**src/rtl/serial_pkg.sv**
```systemverilog
// Shared definitions for the byte-to-bit serializer and its byte FIFO.
//   BYTE_W        : width of one queued byte
//   DEFAULT_DEPTH : default number of byte FIFO entries
//   ser_state_e   : serializer FSM state encoding
package serial_pkg;

    localparam int BYTE_W        = 8;
    localparam int DEFAULT_DEPTH = 4;

    typedef enum logic {
        IDLE  = 1'b0,
        SHIFT = 1'b1
    } ser_state_e;

endpackage

```
**src/rtl/byte_fifo.sv**
```systemverilog
// Byte FIFO feeding the serializer. Pointers wrap naturally because DEPTH is a
// power of two; the level counter is the only full/empty indicator.
// Ports:
//   clk, rst   : clock, synchronous active-high reset
//   flush      : empty the FIFO on this edge (pushes/pops ignored)
//   push       : write push_data (ignored when full)
//   push_data  : byte to write
//   pop        : advance the read pointer (ignored when empty)
//   pop_data   : current head entry
//   level      : number of queued entries
module byte_fifo
    import serial_pkg::*;
#(
    parameter int DEPTH = DEFAULT_DEPTH,
    localparam int AW   = (DEPTH > 1) ? $clog2(DEPTH) : 1,
    localparam int LW   = $clog2(DEPTH) + 1
) (
    input  logic              clk,
    input  logic              rst,
    input  logic              flush,
    input  logic              push,
    input  logic [BYTE_W-1:0] push_data,
    input  logic              pop,
    output logic [BYTE_W-1:0] pop_data,
    output logic [LW-1:0]     level
);

    localparam logic [LW-1:0] FULL_LEVEL = LW'(DEPTH);

    logic [BYTE_W-1:0] mem_q [DEPTH];
    logic [AW-1:0]     wr_ptr_q, wr_ptr_d;
    logic [AW-1:0]     rd_ptr_q, rd_ptr_d;
    logic [LW-1:0]     level_q, level_d;
    logic              push_ok, pop_ok;

    assign push_ok = push && (level_q != FULL_LEVEL);
    assign pop_ok  = pop && (level_q != '0);

    always_comb begin
        wr_ptr_d = wr_ptr_q;
        rd_ptr_d = rd_ptr_q;
        level_d  = level_q;
        if (flush) begin
            wr_ptr_d = '0;
            rd_ptr_d = '0;
            level_d  = '0;
        end else begin
            if (push_ok) wr_ptr_d = wr_ptr_q + AW'(1);
            if (pop_ok)  rd_ptr_d = rd_ptr_q + AW'(1);
            case ({push_ok, pop_ok})
                2'b10:   level_d = level_q + LW'(1);
                2'b01:   level_d = level_q - LW'(1);
                default: level_d = level_q;
            endcase
        end
    end

    always_ff @(posedge clk) begin
        if (rst) begin
            wr_ptr_q <= '0;
            rd_ptr_q <= '0;
            level_q  <= '0;
        end else begin
            wr_ptr_q <= wr_ptr_d;
            rd_ptr_q <= rd_ptr_d;
            level_q  <= level_d;
        end
    end

    // Storage needs no reset: entries are only read while the level says valid.
    always_ff @(posedge clk) begin
        if (!rst && !flush && push_ok) begin
            mem_q[wr_ptr_q] <= push_data;
        end
    end

    assign pop_data = mem_q[rd_ptr_q];
    assign level    = level_q;

endmodule

```
**src/rtl/bit_serializer.sv**
```systemverilog
// Byte-to-bit serializer: bytes are queued in a byte_fifo and shifted out one
// bit per accepted handshake, back-to-back with no idle bubble between bytes.
//
//   state | meaning
//   IDLE  | nothing in flight, bit_valid=0, bit_out=0
//   SHIFT | byte in shift register, bit_cnt bits remain after the current one
//
// Ports:
//   clk, rst               : clock, synchronous active-high reset
//   byte_valid/byte_data   : upstream byte offer
//   byte_ready             : FIFO not full (registered-state based)
//   flush                  : drop queued and in-flight data
//   bit_valid/bit_out      : serial output
//   bit_ready              : downstream accepts the current bit
//   busy                   : byte in flight or FIFO non-empty
//   fifo_level             : queued bytes
//   bytes_sent             : fully transmitted bytes (wrapping)
module bit_serializer
    import serial_pkg::*;
#(
    parameter int DEPTH     = DEFAULT_DEPTH,
    parameter bit MSB_FIRST = 1'b1
) (
    input  logic                   clk,
    input  logic                   rst,
    input  logic                   byte_valid,
    input  logic [BYTE_W-1:0]      byte_data,
    output logic                   byte_ready,
    input  logic                   flush,
    output logic                   bit_valid,
    output logic                   bit_out,
    input  logic                   bit_ready,
    output logic                   busy,
    output logic [$clog2(DEPTH):0] fifo_level,
    output logic [15:0]            bytes_sent
);

    localparam int LW = $clog2(DEPTH) + 1;
    localparam logic [LW-1:0] FULL_LEVEL = LW'(DEPTH);

    ser_state_e        state_q;
    logic [BYTE_W-1:0] sr_q;
    logic [2:0]        bit_cnt_q;
    logic [15:0]       sent_q;

    logic [LW-1:0]     level;
    logic [BYTE_W-1:0] head;
    logic              fifo_ne;
    logic              push, pop, xfer, last_xfer;
    logic [BYTE_W-1:0] sr_shift_d;

    assign fifo_ne    = (level != '0);
    assign byte_ready = (level != FULL_LEVEL);
    assign push       = byte_valid && byte_ready && !flush;
    assign xfer       = (state_q == SHIFT) && bit_ready;
    assign last_xfer  = xfer && (bit_cnt_q == 3'd0);
    // Head is consumed either to start from idle or to chain onto a finished byte.
    assign pop        = !flush && fifo_ne && ((state_q == IDLE) || last_xfer);
    assign sr_shift_d = MSB_FIRST ? {sr_q[BYTE_W-2:0], 1'b0} : {1'b0, sr_q[BYTE_W-1:1]};

    byte_fifo #(.DEPTH(DEPTH)) u_fifo (
        .clk       (clk),
        .rst       (rst),
        .flush     (flush),
        .push      (push),
        .push_data (byte_data),
        .pop       (pop),
        .pop_data  (head),
        .level     (level)
    );

    always_ff @(posedge clk) begin
        if (rst) begin
            state_q   <= IDLE;
            sr_q      <= '0;
            bit_cnt_q <= '0;
            sent_q    <= '0;
        end else if (flush) begin
            state_q   <= IDLE;
            sr_q      <= '0;
            bit_cnt_q <= '0;
        end else begin
            case (state_q)
                IDLE: begin
                    if (fifo_ne) begin
                        sr_q      <= head;
                        bit_cnt_q <= 3'd7;
                        state_q   <= SHIFT;
                    end
                end
                SHIFT: begin
                    if (xfer) begin
                        if (bit_cnt_q == 3'd0) begin
                            sent_q <= sent_q + 16'd1;
                            if (fifo_ne) begin
                                sr_q      <= head;
                                bit_cnt_q <= 3'd7;
                            end else begin
                                sr_q    <= '0;
                                state_q <= IDLE;
                            end
                        end else begin
                            sr_q      <= sr_shift_d;
                            bit_cnt_q <= bit_cnt_q - 3'd1;
                        end
                    end
                end
                default: state_q <= IDLE;
            endcase
        end
    end

    assign bit_valid  = (state_q == SHIFT);
    assign bit_out    = bit_valid && (MSB_FIRST ? sr_q[BYTE_W-1] : sr_q[0]);
    assign busy       = (state_q == SHIFT) || fifo_ne;
    assign fifo_level = level;
    assign bytes_sent = sent_q;

endmodule
```
**config.mk**
```make
export PLATFORM = asap7
export DESIGN_NAME = bit_serializer
export DESIGN_NICKNAME = d
export VERILOG_FILES = /design/src/rtl/serial_pkg.sv /design/src/rtl/byte_fifo.sv /design/src/rtl/bit_serializer.sv
export SDC_FILE = /design/constraint.sdc
export NUM_CORES = 1
export LEC_CHECK = 0
export ABC_AREA = 1
export BUFFER_PORTS_ARGS = -buffer_cell BUFx2_ASAP7_75t_R
export CAP_MARGIN = 0
export CORE_ASPECT_RATIO = 0.6
export CORE_UTILIZATION = 60
export CORNER = WC
export CTS_BUF_LIST = BUFx8_ASAP7_75t_R
export DETAILED_ROUTE_END_ITERATION = 12
export HOLD_SLACK_MARGIN = 15.0
export PLACE_DENSITY = 0.82
export SKIP_CTS_REPAIR_TIMING = 1
export SYNTH_ARGS = -nofsm -noshare
export SYNTH_HDL_FRONTEND = slang
export SYNTH_SLANG_ARGS = --single-unit
```
**constraint.sdc**
```tcl
# times in ps, capacitances in fF
create_clock -name clk -period 500 [get_ports clk]
set_input_delay 25 -clock clk [delete_from_list [all_inputs] [get_ports clk]]
set_output_delay 25 -clock clk [all_outputs]
set_load 2 [all_outputs]
```
==> run summary, run 1 <==
Synth unique cells: 28
Hold Path Class: in -> reg
First-pass GRT wire length: 1410 um
Port bufs: 35
Ys flop type: DFFHQNx1
Static Leak: 693 nW
Crit path capture type: flip-flop
Post-synth top area share: 38.9%
Root Driver: BUFx8
I/O pin cnt: 36
Max-cap viol count: 0
Register area: 20.1 um^2
Setup TNS: 0 ps
# diodes: 0
Hold Vio Cnt, Final: 0
Syn_nets: 410
Tcrit/Tclk final: 86.8%
DRT iter0 DRCs: 32
Skew-Pair Late Insertion Delay: 75 ps
Cells after DPL: 475
Placed wire-length estimate: 650 um
Final setup vio count: 0
Clk pin slew, worst setup/hold paths: 22 ps
Slack of the critical path: 65.8 ps
Pre-CTS setup slack: 67.1 ps
RSZ-0062 raised after global routing: no
Measured slew at the worst slew-check pin: 224 ps
WS Path Type: reg -> reg
Area growth, synth to finish: 11.4%
H-tree depth: 3
Yosys warns: 1
Gpl congestion: 0.541
Total track usage: 8.60%
Worst Path Required: 553 ps
Num rows: 26
Width of the die: 14.0 um
Post-synthesis sequential area ratio: 38.9%
Final Max Slew Viols: 0
DP Area: 54.1 um^2
Routed len/inst: 1.76 um
Minimum clock period: 434 ps
Grt ovf: 0
Gate Count Post-Synth: 397
DRC violations left: 0
Core area: 83.8 um^2
Final wirelength: 890 um
CP startpoint kind: flip-flop
Via Count: 3,496
Total CTS buffers: 9
Flop and latch count out of synthesis: 69
CTS tree: built
DR vias/cell: 6.90
VDD IR max: 1.66 mV
Layout Skew: 3.96 ps
Longest Clk Path Bufs: 2
Outcome: finished, final reports clean
Fin cells: 507
Largest net degree at the start of global routing: 17
F_max: 2300 MHz
Number of global-route vias before repair: 3,052
Multi-input gate area: 27.1 um^2
Cell area power density: 5120 mW/mm^2
Die Height: 9.19 um
First drt pass iteration count: 6
Fill count: 441
Worst rel slew slack: 30.0%
Number of routed nets with antenna violations: 0
Initial Util: 61.7%
Full die area: 129 um^2
Design area: 57.6 um^2
Layout cell share with drive strength beyond 1: 26.2%
Yosys top cell by area: DFFHQNx1
Num Clock Sinks: 69
Critical Path AT: 487 ps
Fraction of registers with async set/reset: 0%
Most frequent cell after synthesis: DFFHQNx1
Top cells by area, synth: DFFHQNx1 (39%), NAND2x1 (10%), NOR2x1 (8.5%)
Cell area after synthesis: 51.7 um^2
Final #Nets: 464
Most common library cells after synthesis: DFFHQNx1 (69), NAND2x1 (59), NOR2x1 (50)
Largest fanout on the critical path: 4
Post-synthesis area per instance: 0.130 um^2
-- power breakdown --
part | leakage [nW] | switching (mW) | internal, mW | total [mW]
Clock | 41.0 | 0.0436 | 0.0643 | 0.108
Sequential | 197 | 0.00754 | 0.143 | 0.151
Combinational | 455 | 0.0166 | 0.0193 | 0.0364
Total | 693 | 0.0678 | 0.226 | 0.295
-- cell families (layout without fill, tap and decap cells) --
family                 Yosys count  after routing  synth area share (%)
AO/OA/AOI/OAI                   99             99                  21.6
XOR/XNOR                         1              1                 0.310
buffers and inverters           64            122                  8.68
flip-flops                      69             69                  38.9
AND/OR/NAND/NOR                164            164                  30.5
-- per-layer routing --
metal | global-route usage [%] | vias to the layer above | share of wire (%) | routed length [um]
M7 | 0 | - | 0 | 0
M5 | 2.18 | 0 | 2.2 | 20
M3 | 15.2 | 182 | 45 | 402
M4 | 3.62 | 35 | 9.9 | 88
M6 | 0 | 0 | 0 | 0
M2 | 21.2 | 1872 | 42 | 378
M1 | - | 1407 | - | -
-- flip-flops by register name (all words and copies together), names as in the netlist, named ones only --
signal / count
u_fifo.mem_q: 32
bytes_sent: 16
sr_q: 8
bit_cnt_q: 3
u_fifo.level: 3
u_fifo.rd_ptr_q: 2
u_fifo.wr_ptr_q: 2
bit_valid: 1
-- critical path, stage by stage (launching register included) --
cell and delay (ps):
DFFHQNx1 117, NOR2x1 39, NAND2x1 35, NOR3x1 46, NAND2x2 43, NOR2x1 43, NAND3x1 41, OAI21x1 25
NOR2x1 21
-- metrics by stage --
step / utilization, % / power, mW / hold WS, ps
after global placement: 64.6 / 0.188 / 70.0
after floorplan: - / 0.184 / 37.7
after CTS: 67.3 / 0.294 / -11.3
final: 68.8 / 0.295 / 15.9
after detailed placement: 64.6 / 0.189 / 70.4
after global routing: 68.8 / 0.303 / 14.8
-- final timing paths --
path                                             startpoint                      endpoint  slack (ps)  depth (start not counted)
worst min register to register  bytes_sent[10]$_SDFFE_PP0P_   bytes_sent[10]$_SDFFE_PP0P_          87                          1
worst min-delay path                           byte_data[1]  u_fifo.mem_q[0][1]$_DFFE_PP_          16                          3
worst max register to register         bit_valid$_SDFF_PP0_   bytes_sent[14]$_SDFFE_PP0P_          66                          8
worst max-delay path                   bit_valid$_SDFF_PP0_   bytes_sent[14]$_SDFFE_PP0P_          66                          8
-- cells in the final DEF, fill, tap and decap left out, drive strengths merged --
cell / instances
BUF: 71
DFFHQN: 69
NAND2: 66
NOR2: 54
INV: 51
AO21: 38
AOI21: 23
AND3: 22
OA21: 11
AOI221: 9
AO32: 8
OAI21: 8
AND2: 8
NAND3: 6
NOR3: 4
OR3: 3
OA211: 2
OR2: 1
XOR2: 1
-- cell type report --
cell class | count | share of cell area [%]
well taps | 52 | 2.63
inverters | 48 | 3.92
clock buffers | 12 | 3.64
multi-input cells | 264 | 47.1
clock inverters | 3 | 0.253
flip-flops and latches | 69 | 34.9
repair buffers | 59 | 7.54
(Power assumes the default switching activity.)
==> run 2: changes to the inputs <==
--- a/config.mk
+++ b/config.mk
@@ -9,12 +9,12 @@
 export BUFFER_PORTS_ARGS = -buffer_cell BUFx2_ASAP7_75t_R
 export CAP_MARGIN = 0
 export CORE_ASPECT_RATIO = 0.6
-export CORE_UTILIZATION = 60
+export CORE_UTILIZATION = 61
 export CORNER = WC
 export CTS_BUF_LIST = BUFx8_ASAP7_75t_R
 export DETAILED_ROUTE_END_ITERATION = 12
 export HOLD_SLACK_MARGIN = 15.0
-export PLACE_DENSITY = 0.82
+export PLACE_DENSITY = 0.83
 export SKIP_CTS_REPAIR_TIMING = 1
 export SYNTH_ARGS = -nofsm -noshare
 export SYNTH_HDL_FRONTEND = slang
==> run 2 against run 1 <==
Effect of this change: maximum frequency is 0.19% higher; wire length is 5.5% lower; clock power hardly changed; critical path depth is 1 higher; count of clock-buffer cells in the layout is 2 lower; via count is 0.57% lower; hold slack worse by 1.4 ps; sequential share of layout area is 0.080 points higher; combinational power hardly changed; non-clock buffer count is 1 lower; largest cell class unchanged.
==> run summary, run 2 (same netlist as run 1, synthesis figures left out) <==
Most frequent cells in the layout: DFFHQNx1 (69), NAND2x1 (59), BUFx2 (56)
Util after Layout: 69.2%
Worst Path Required: 558 ps
Tcrit/Tclk final: 86.7%
Most common cell after layout, fill and taps aside: DFFHQNx1
Outcome: finished, final reports clean
Worst rel slew slack: 29.3%
Number of routed nets with antenna violations: 0
Slowest CP cell: DFFHQNx1
Via Count: 3,476
Skew-Pair Late Insertion Delay: 75 ps
Final #Nets: 463
Grt ovf: 0
Clock power share: 36.1%
Core area: 83.0 um^2
Layout cell share with drive strength beyond 1: 26.6%
Num rows: 26
Clk pin slew, worst setup/hold paths: 23 ps
Hold Slack: 14.5 ps
Pre-CTS setup slack: 66.7 ps
Initial Util: 62.3%
Minimum clock period: 433 ps
Full die area: 127 um^2
H-tree depth: 3
Total chip power: 0.292 mW
Combinational Power Share: 12.4%
Fill count: 415
Cell Chain, Critical Path: NAND2x2 > NOR2x2 > NOR2x1 > NAND2x1 > NAND2x1 > NAND2x2 > OAI21x1 > AND2x2 > NOR2x2
DRT iter0 DRCs: 83
Total CTS buffers: 9
F_max: 2310 MHz
Placed wire-length estimate: 620 um
Largest net degree at the start of global routing: 17
Crit path capture type: flip-flop
Width of the die: 13.9 um
Setup TNS: 0 ps
Number of global-route vias before repair: 3,142
I/O pin cnt: 36
WS Path Type: reg -> reg
Worst R2R Path Depth: 9
Die Height: 9.13 um
First-pass GRT wire length: 1390 um
RSZ-0062 raised after global routing: no
Register share of total power: 51.5%
Max reg flops: 32
First drt pass iteration count: 4
Layout Skew: 4.09 ps
VDD IR max: 1.77 mV
Static Leak: 690 nW
Total track usage: 8.33%
Hold Crit Depth: 4
Cell area power density: 5080 mW/mm^2
Net Sw Frac: 24.9%
Root Driver: BUFx8
DR vias/cell: 6.86
CTS tree: built
Final setup vio count: 0
DRC violations left: 0
Critical Path AT: 491 ps
Levels on crit path: 9
Measured slew at the worst slew-check pin: 226 ps
Hold Path Class: in -> reg
WP buf/inv: 0
Final Max Slew Viols: 0
Routed len/inst: 1.66 um
NetSw: 0.0728 mW
Port bufs: 35
Max-cap viol count: 0
Hold Vio Cnt, Final: 0
Longest Clk Path Bufs: 2
# diodes: 0
Gpl congestion: 0.556
Area growth, synth to finish: 11.1%
Largest Register: u_fifo.mem_q
Final wirelength: 841 um
Slack of the critical path: 66.6 ps
CP startpoint kind: flip-flop
CP delay by family, top: simple AND/OR/NAND/NOR gates
Largest fanout on the critical path: 5
Pint: 0.219 mW
Critical Path Max Stage Delay: 113 ps
Num Clock Sinks: 69
[run 2: stage by stage]
stage                     cells  instance area (um^2)
after floorplan             397                  51.7
after global placement      475                  54.1
after detailed placement    475                  54.1
after CTS                   491                  56.3
after global routing        507                  57.5
final                       507                  57.5
[run 2: final cells by class]
class	count	area [um^2]	area share (%)
Multi-Input combinational cell	264	27.1	47.2
Clock buffer	10	1.75	3.04
Inverter	48	2.26	3.93
Clock inverter	6	0.452	0.786
Sequential cell	69	20.1	35.0
Timing Repair Buffer	58	4.26	7.41
Tap cell	52	1.52	2.64
[run 2: routing by layer]
layer  global-route usage (%)  wire [um]
M7                          0          0
M6                          0          0
M5                       2.36         24
M4                       3.15         80
M3                       14.3        372
M2                       21.1        364
[run 2: power groups by stage]
stage	combinational [mW]	sequential, mW	clock (mW)
floorplan	0.0303	0.154	0
global placement	0.0339	0.154	0
detailed placement	0.0346	0.154	0
CTS	0.0347	0.150	0.106
global route	0.0383	0.151	0.110
finish	0.0363	0.150	0.105
[run 2: worst paths after layout]
| path | startpoint | endpoint | slack, ps |
|---|---|---|---|
| min | bit_ready | bit_valid$_SDFF_PP0_ | 14 |
| max reg2reg | u_fifo.level[0]$_SDFFE_PP0P_ | u_fifo.level[2]$_SDFFE_PP0P_ | 67 |
| min reg2reg | bytes_sent[10]$_SDFFE_PP0P_ | bytes_sent[10]$_SDFFE_PP0P_ | 88 |
| max | u_fifo.level[0]$_SDFFE_PP0P_ | u_fifo.level[2]$_SDFFE_PP0P_ | 67 |
[run 2: worst register-to-register path, stage by stage, from the launching register on]
cell,delay [ps]
DFFHQNx1,113
NAND2x2,37
NOR2x2,39
NOR2x1,34
NAND2x1,48
NAND2x1,32
NAND2x2,31
OAI21x1,29
AND2x2,39
NOR2x2,16
==> run 3: changes to the inputs <==
==> constraint.sdc (replaced) <==
# times in ps, capacitances in fF
create_clock -name clk -period 500 [get_ports clk]
set_input_delay 100 -clock clk [delete_from_list [all_inputs] [get_ports clk]]
set_output_delay 100 -clock clk [all_outputs]
set_load 2 [all_outputs]
==> run 3 against run 2 <==
Effect of this change: count of clock-buffer cells in the layout is 3 higher; critical path depth down 5; final area decreased by 1.5%; highest routed layer unchanged; power is 2.6% higher; largest power group unchanged; register-to-register slack improved by 4 ps; sequential share of layout area grew 0.53 points; final cell count fell by 3.2%.
==> run summary, run 3 (same netlist as run 1, synthesis figures left out) <==
Layout cell share with drive strength beyond 1: 23.9%
Layout Skew: 4.38 ps
Total CTS buffers: 9
F_max: 2230 MHz
CP startpoint kind: flip-flop
Port bufs: 35
Final wirelength: 809 um
CTS tree: built
I/O pin cnt: 36
Worst rel slew slack: 30.7%
Hold Vio Cnt, Final: 0
Hold Crit Depth: 2
Cell area power density: 5290 mW/mm^2
Worst R2R Path Depth: 8
VDD IR max: 1.72 mV
R2r endpoint: u_fifo.level[2]$_SDFFE_PP0P_
Area growth, synth to finish: 9.44%
Hold Slack: 63.6 ps
# diodes: 0
Setup TNS: 0 ps
Clk pin slew, worst setup/hold paths: 22 ps
DR vias/cell: 6.70
Largest net degree at the start of global routing: 17
Final #Nets: 447
Final setup vio count: 0
Number of global-route vias before repair: 3,072
Static Leak: 683 nW
Most used cell, CP: NAND2x2
Final Max Slew Viols: 0
Initial Util: 62.3%
H-tree depth: 3
R2r startpoint: bit_cnt_q[0]$_SDFFE_PP0P_
DR WL M3: 352 um
Hold EP: u_fifo.mem_q[2][1]$_DFFE_PP_
WP buf/inv: 1
Outcome: finished, final reports clean
Critical Path AT: 349 ps
Number of routed nets with antenna violations: 0
M2 WL: 355 um
Skew-Pair Late Insertion Delay: 75 ps
Fin cells: 491
Width of the die: 13.9 um
Hold Path Class: in -> reg
Placed wire-length estimate: 608 um
Tcrit/Tclk final: 89.8%
Total track usage: 8.24%
Core area: 83.0 um^2
Cell Chain, Critical Path: NAND2x2 > NOR2x2 > NAND2x2 > BUFx2
Via Count: 3,292
Measured slew at the worst slew-check pin: 222 ps
Cells after DPL: 475
Slowest CP cell: DFFHQNx1
First drt pass iteration count: 4
Full die area: 127 um^2
Longest Clk Path Bufs: 2
Worst Min Path Start: byte_data[1]
DR WL M4: 77 um
Largest Register: u_fifo.mem_q
WS Path Type: reg -> out
Critical Path Max Stage Delay: 111 ps
Most frequent cells in the layout: DFFHQNx1 (69), NAND2x1 (59), NOR2x1 (50)
Max reg flops: 32
Routed len/inst: 1.65 um
DRC violations left: 0
DRT iter0 DRCs: 67
First-pass GRT wire length: 1360 um
Root Driver: BUFx8
Largest fanout on the critical path: 5
Total chip power: 0.300 mW
RSZ-0062 raised after global routing: no
CP delay by family, top: simple AND/OR/NAND/NOR gates
Minimum clock period: 449 ps
Crit path capture type: output pin
Die Height: 9.13 um
R2R setup slack: 71 ps
Num Clock Sinks: 69
Num rows: 26
Most common cell after layout, fill and taps aside: DFFHQNx1
Max-cap viol count: 0
Gpl congestion: 0.567
Grt ovf: 0
Worst Path Required: 400 ps
Fill count: 423
run 3: cell types whose count changed in the layout (fill, tap and decap cells not counted):
cell | previous run | this run
INVx4 | 3 | 0
INVx3 | 1 | 2
BUFx3 | 2 | 4
INVx2 | 6 | 5
BUFx8 | 10 | 13
BUFx2 | 56 | 38
run 3: how the worst max path moves through the flow:
stage                                            start                            to  slack (ps)  cells past startpoint
after floorplan           u_fifo.level[0]$_SDFFE_PP0P_  u_fifo.level[2]$_SDFFE_PP0P_          92                      9
after global placement                           flush   bytes_sent[10]$_SDFFE_PP0P_          76                      9
after detailed placement                         flush   bytes_sent[10]$_SDFFE_PP0P_          67                      9
after CTS                 u_fifo.level[0]$_SDFFE_PP0P_                          busy          49                      4
after global routing      u_fifo.level[0]$_SDFFE_PP0P_                          busy          36                      4
final                     u_fifo.level[0]$_SDFFE_PP0P_                          busy          51                      4
run 3: where the power goes:
part | leakage [nW] | internal, mW | switching, mW
Sequential | 197 | 0.143 | 0.00752
Combinational | 440 | 0.0180 | 0.0159
Clock | 45.7 | 0.0702 | 0.0445
run 3: layout make-up:
cell class	instances	area [um^2]	area share, %
Inverter	48	2.26	3.99
Tap cell	52	1.52	2.68
Sequential cell	69	20.1	35.5
Clock buffer	13	2.27	4.02
Clock inverter	3	0.204	0.361
Timing Repair Buffer	42	3.12	5.51
Multi-Input combinational cell	264	27.1	47.9
run 3: per-stage QoR:
step,area [um^2],util [%],setup WS [ps]
finish,56.6,68.2,51.1
global route,56.6,68.2,36.3
CTS,56.6,68.2,48.9
detailed placement,54.1,65.2,67.4
global placement,54.1,65.2,75.5
floorplan,51.7,-,92.4
run 3: layer usage:
layer  track usage (%)  up-vias  part of all wire [%]
M5                2.52        0                   2.8
M2                19.9     1721                    44
M1                   -     1374                     -
M6                   0        0                     0
M7                   0        -                     0
M3                14.5      164                    44
M4                3.52       33                   9.5
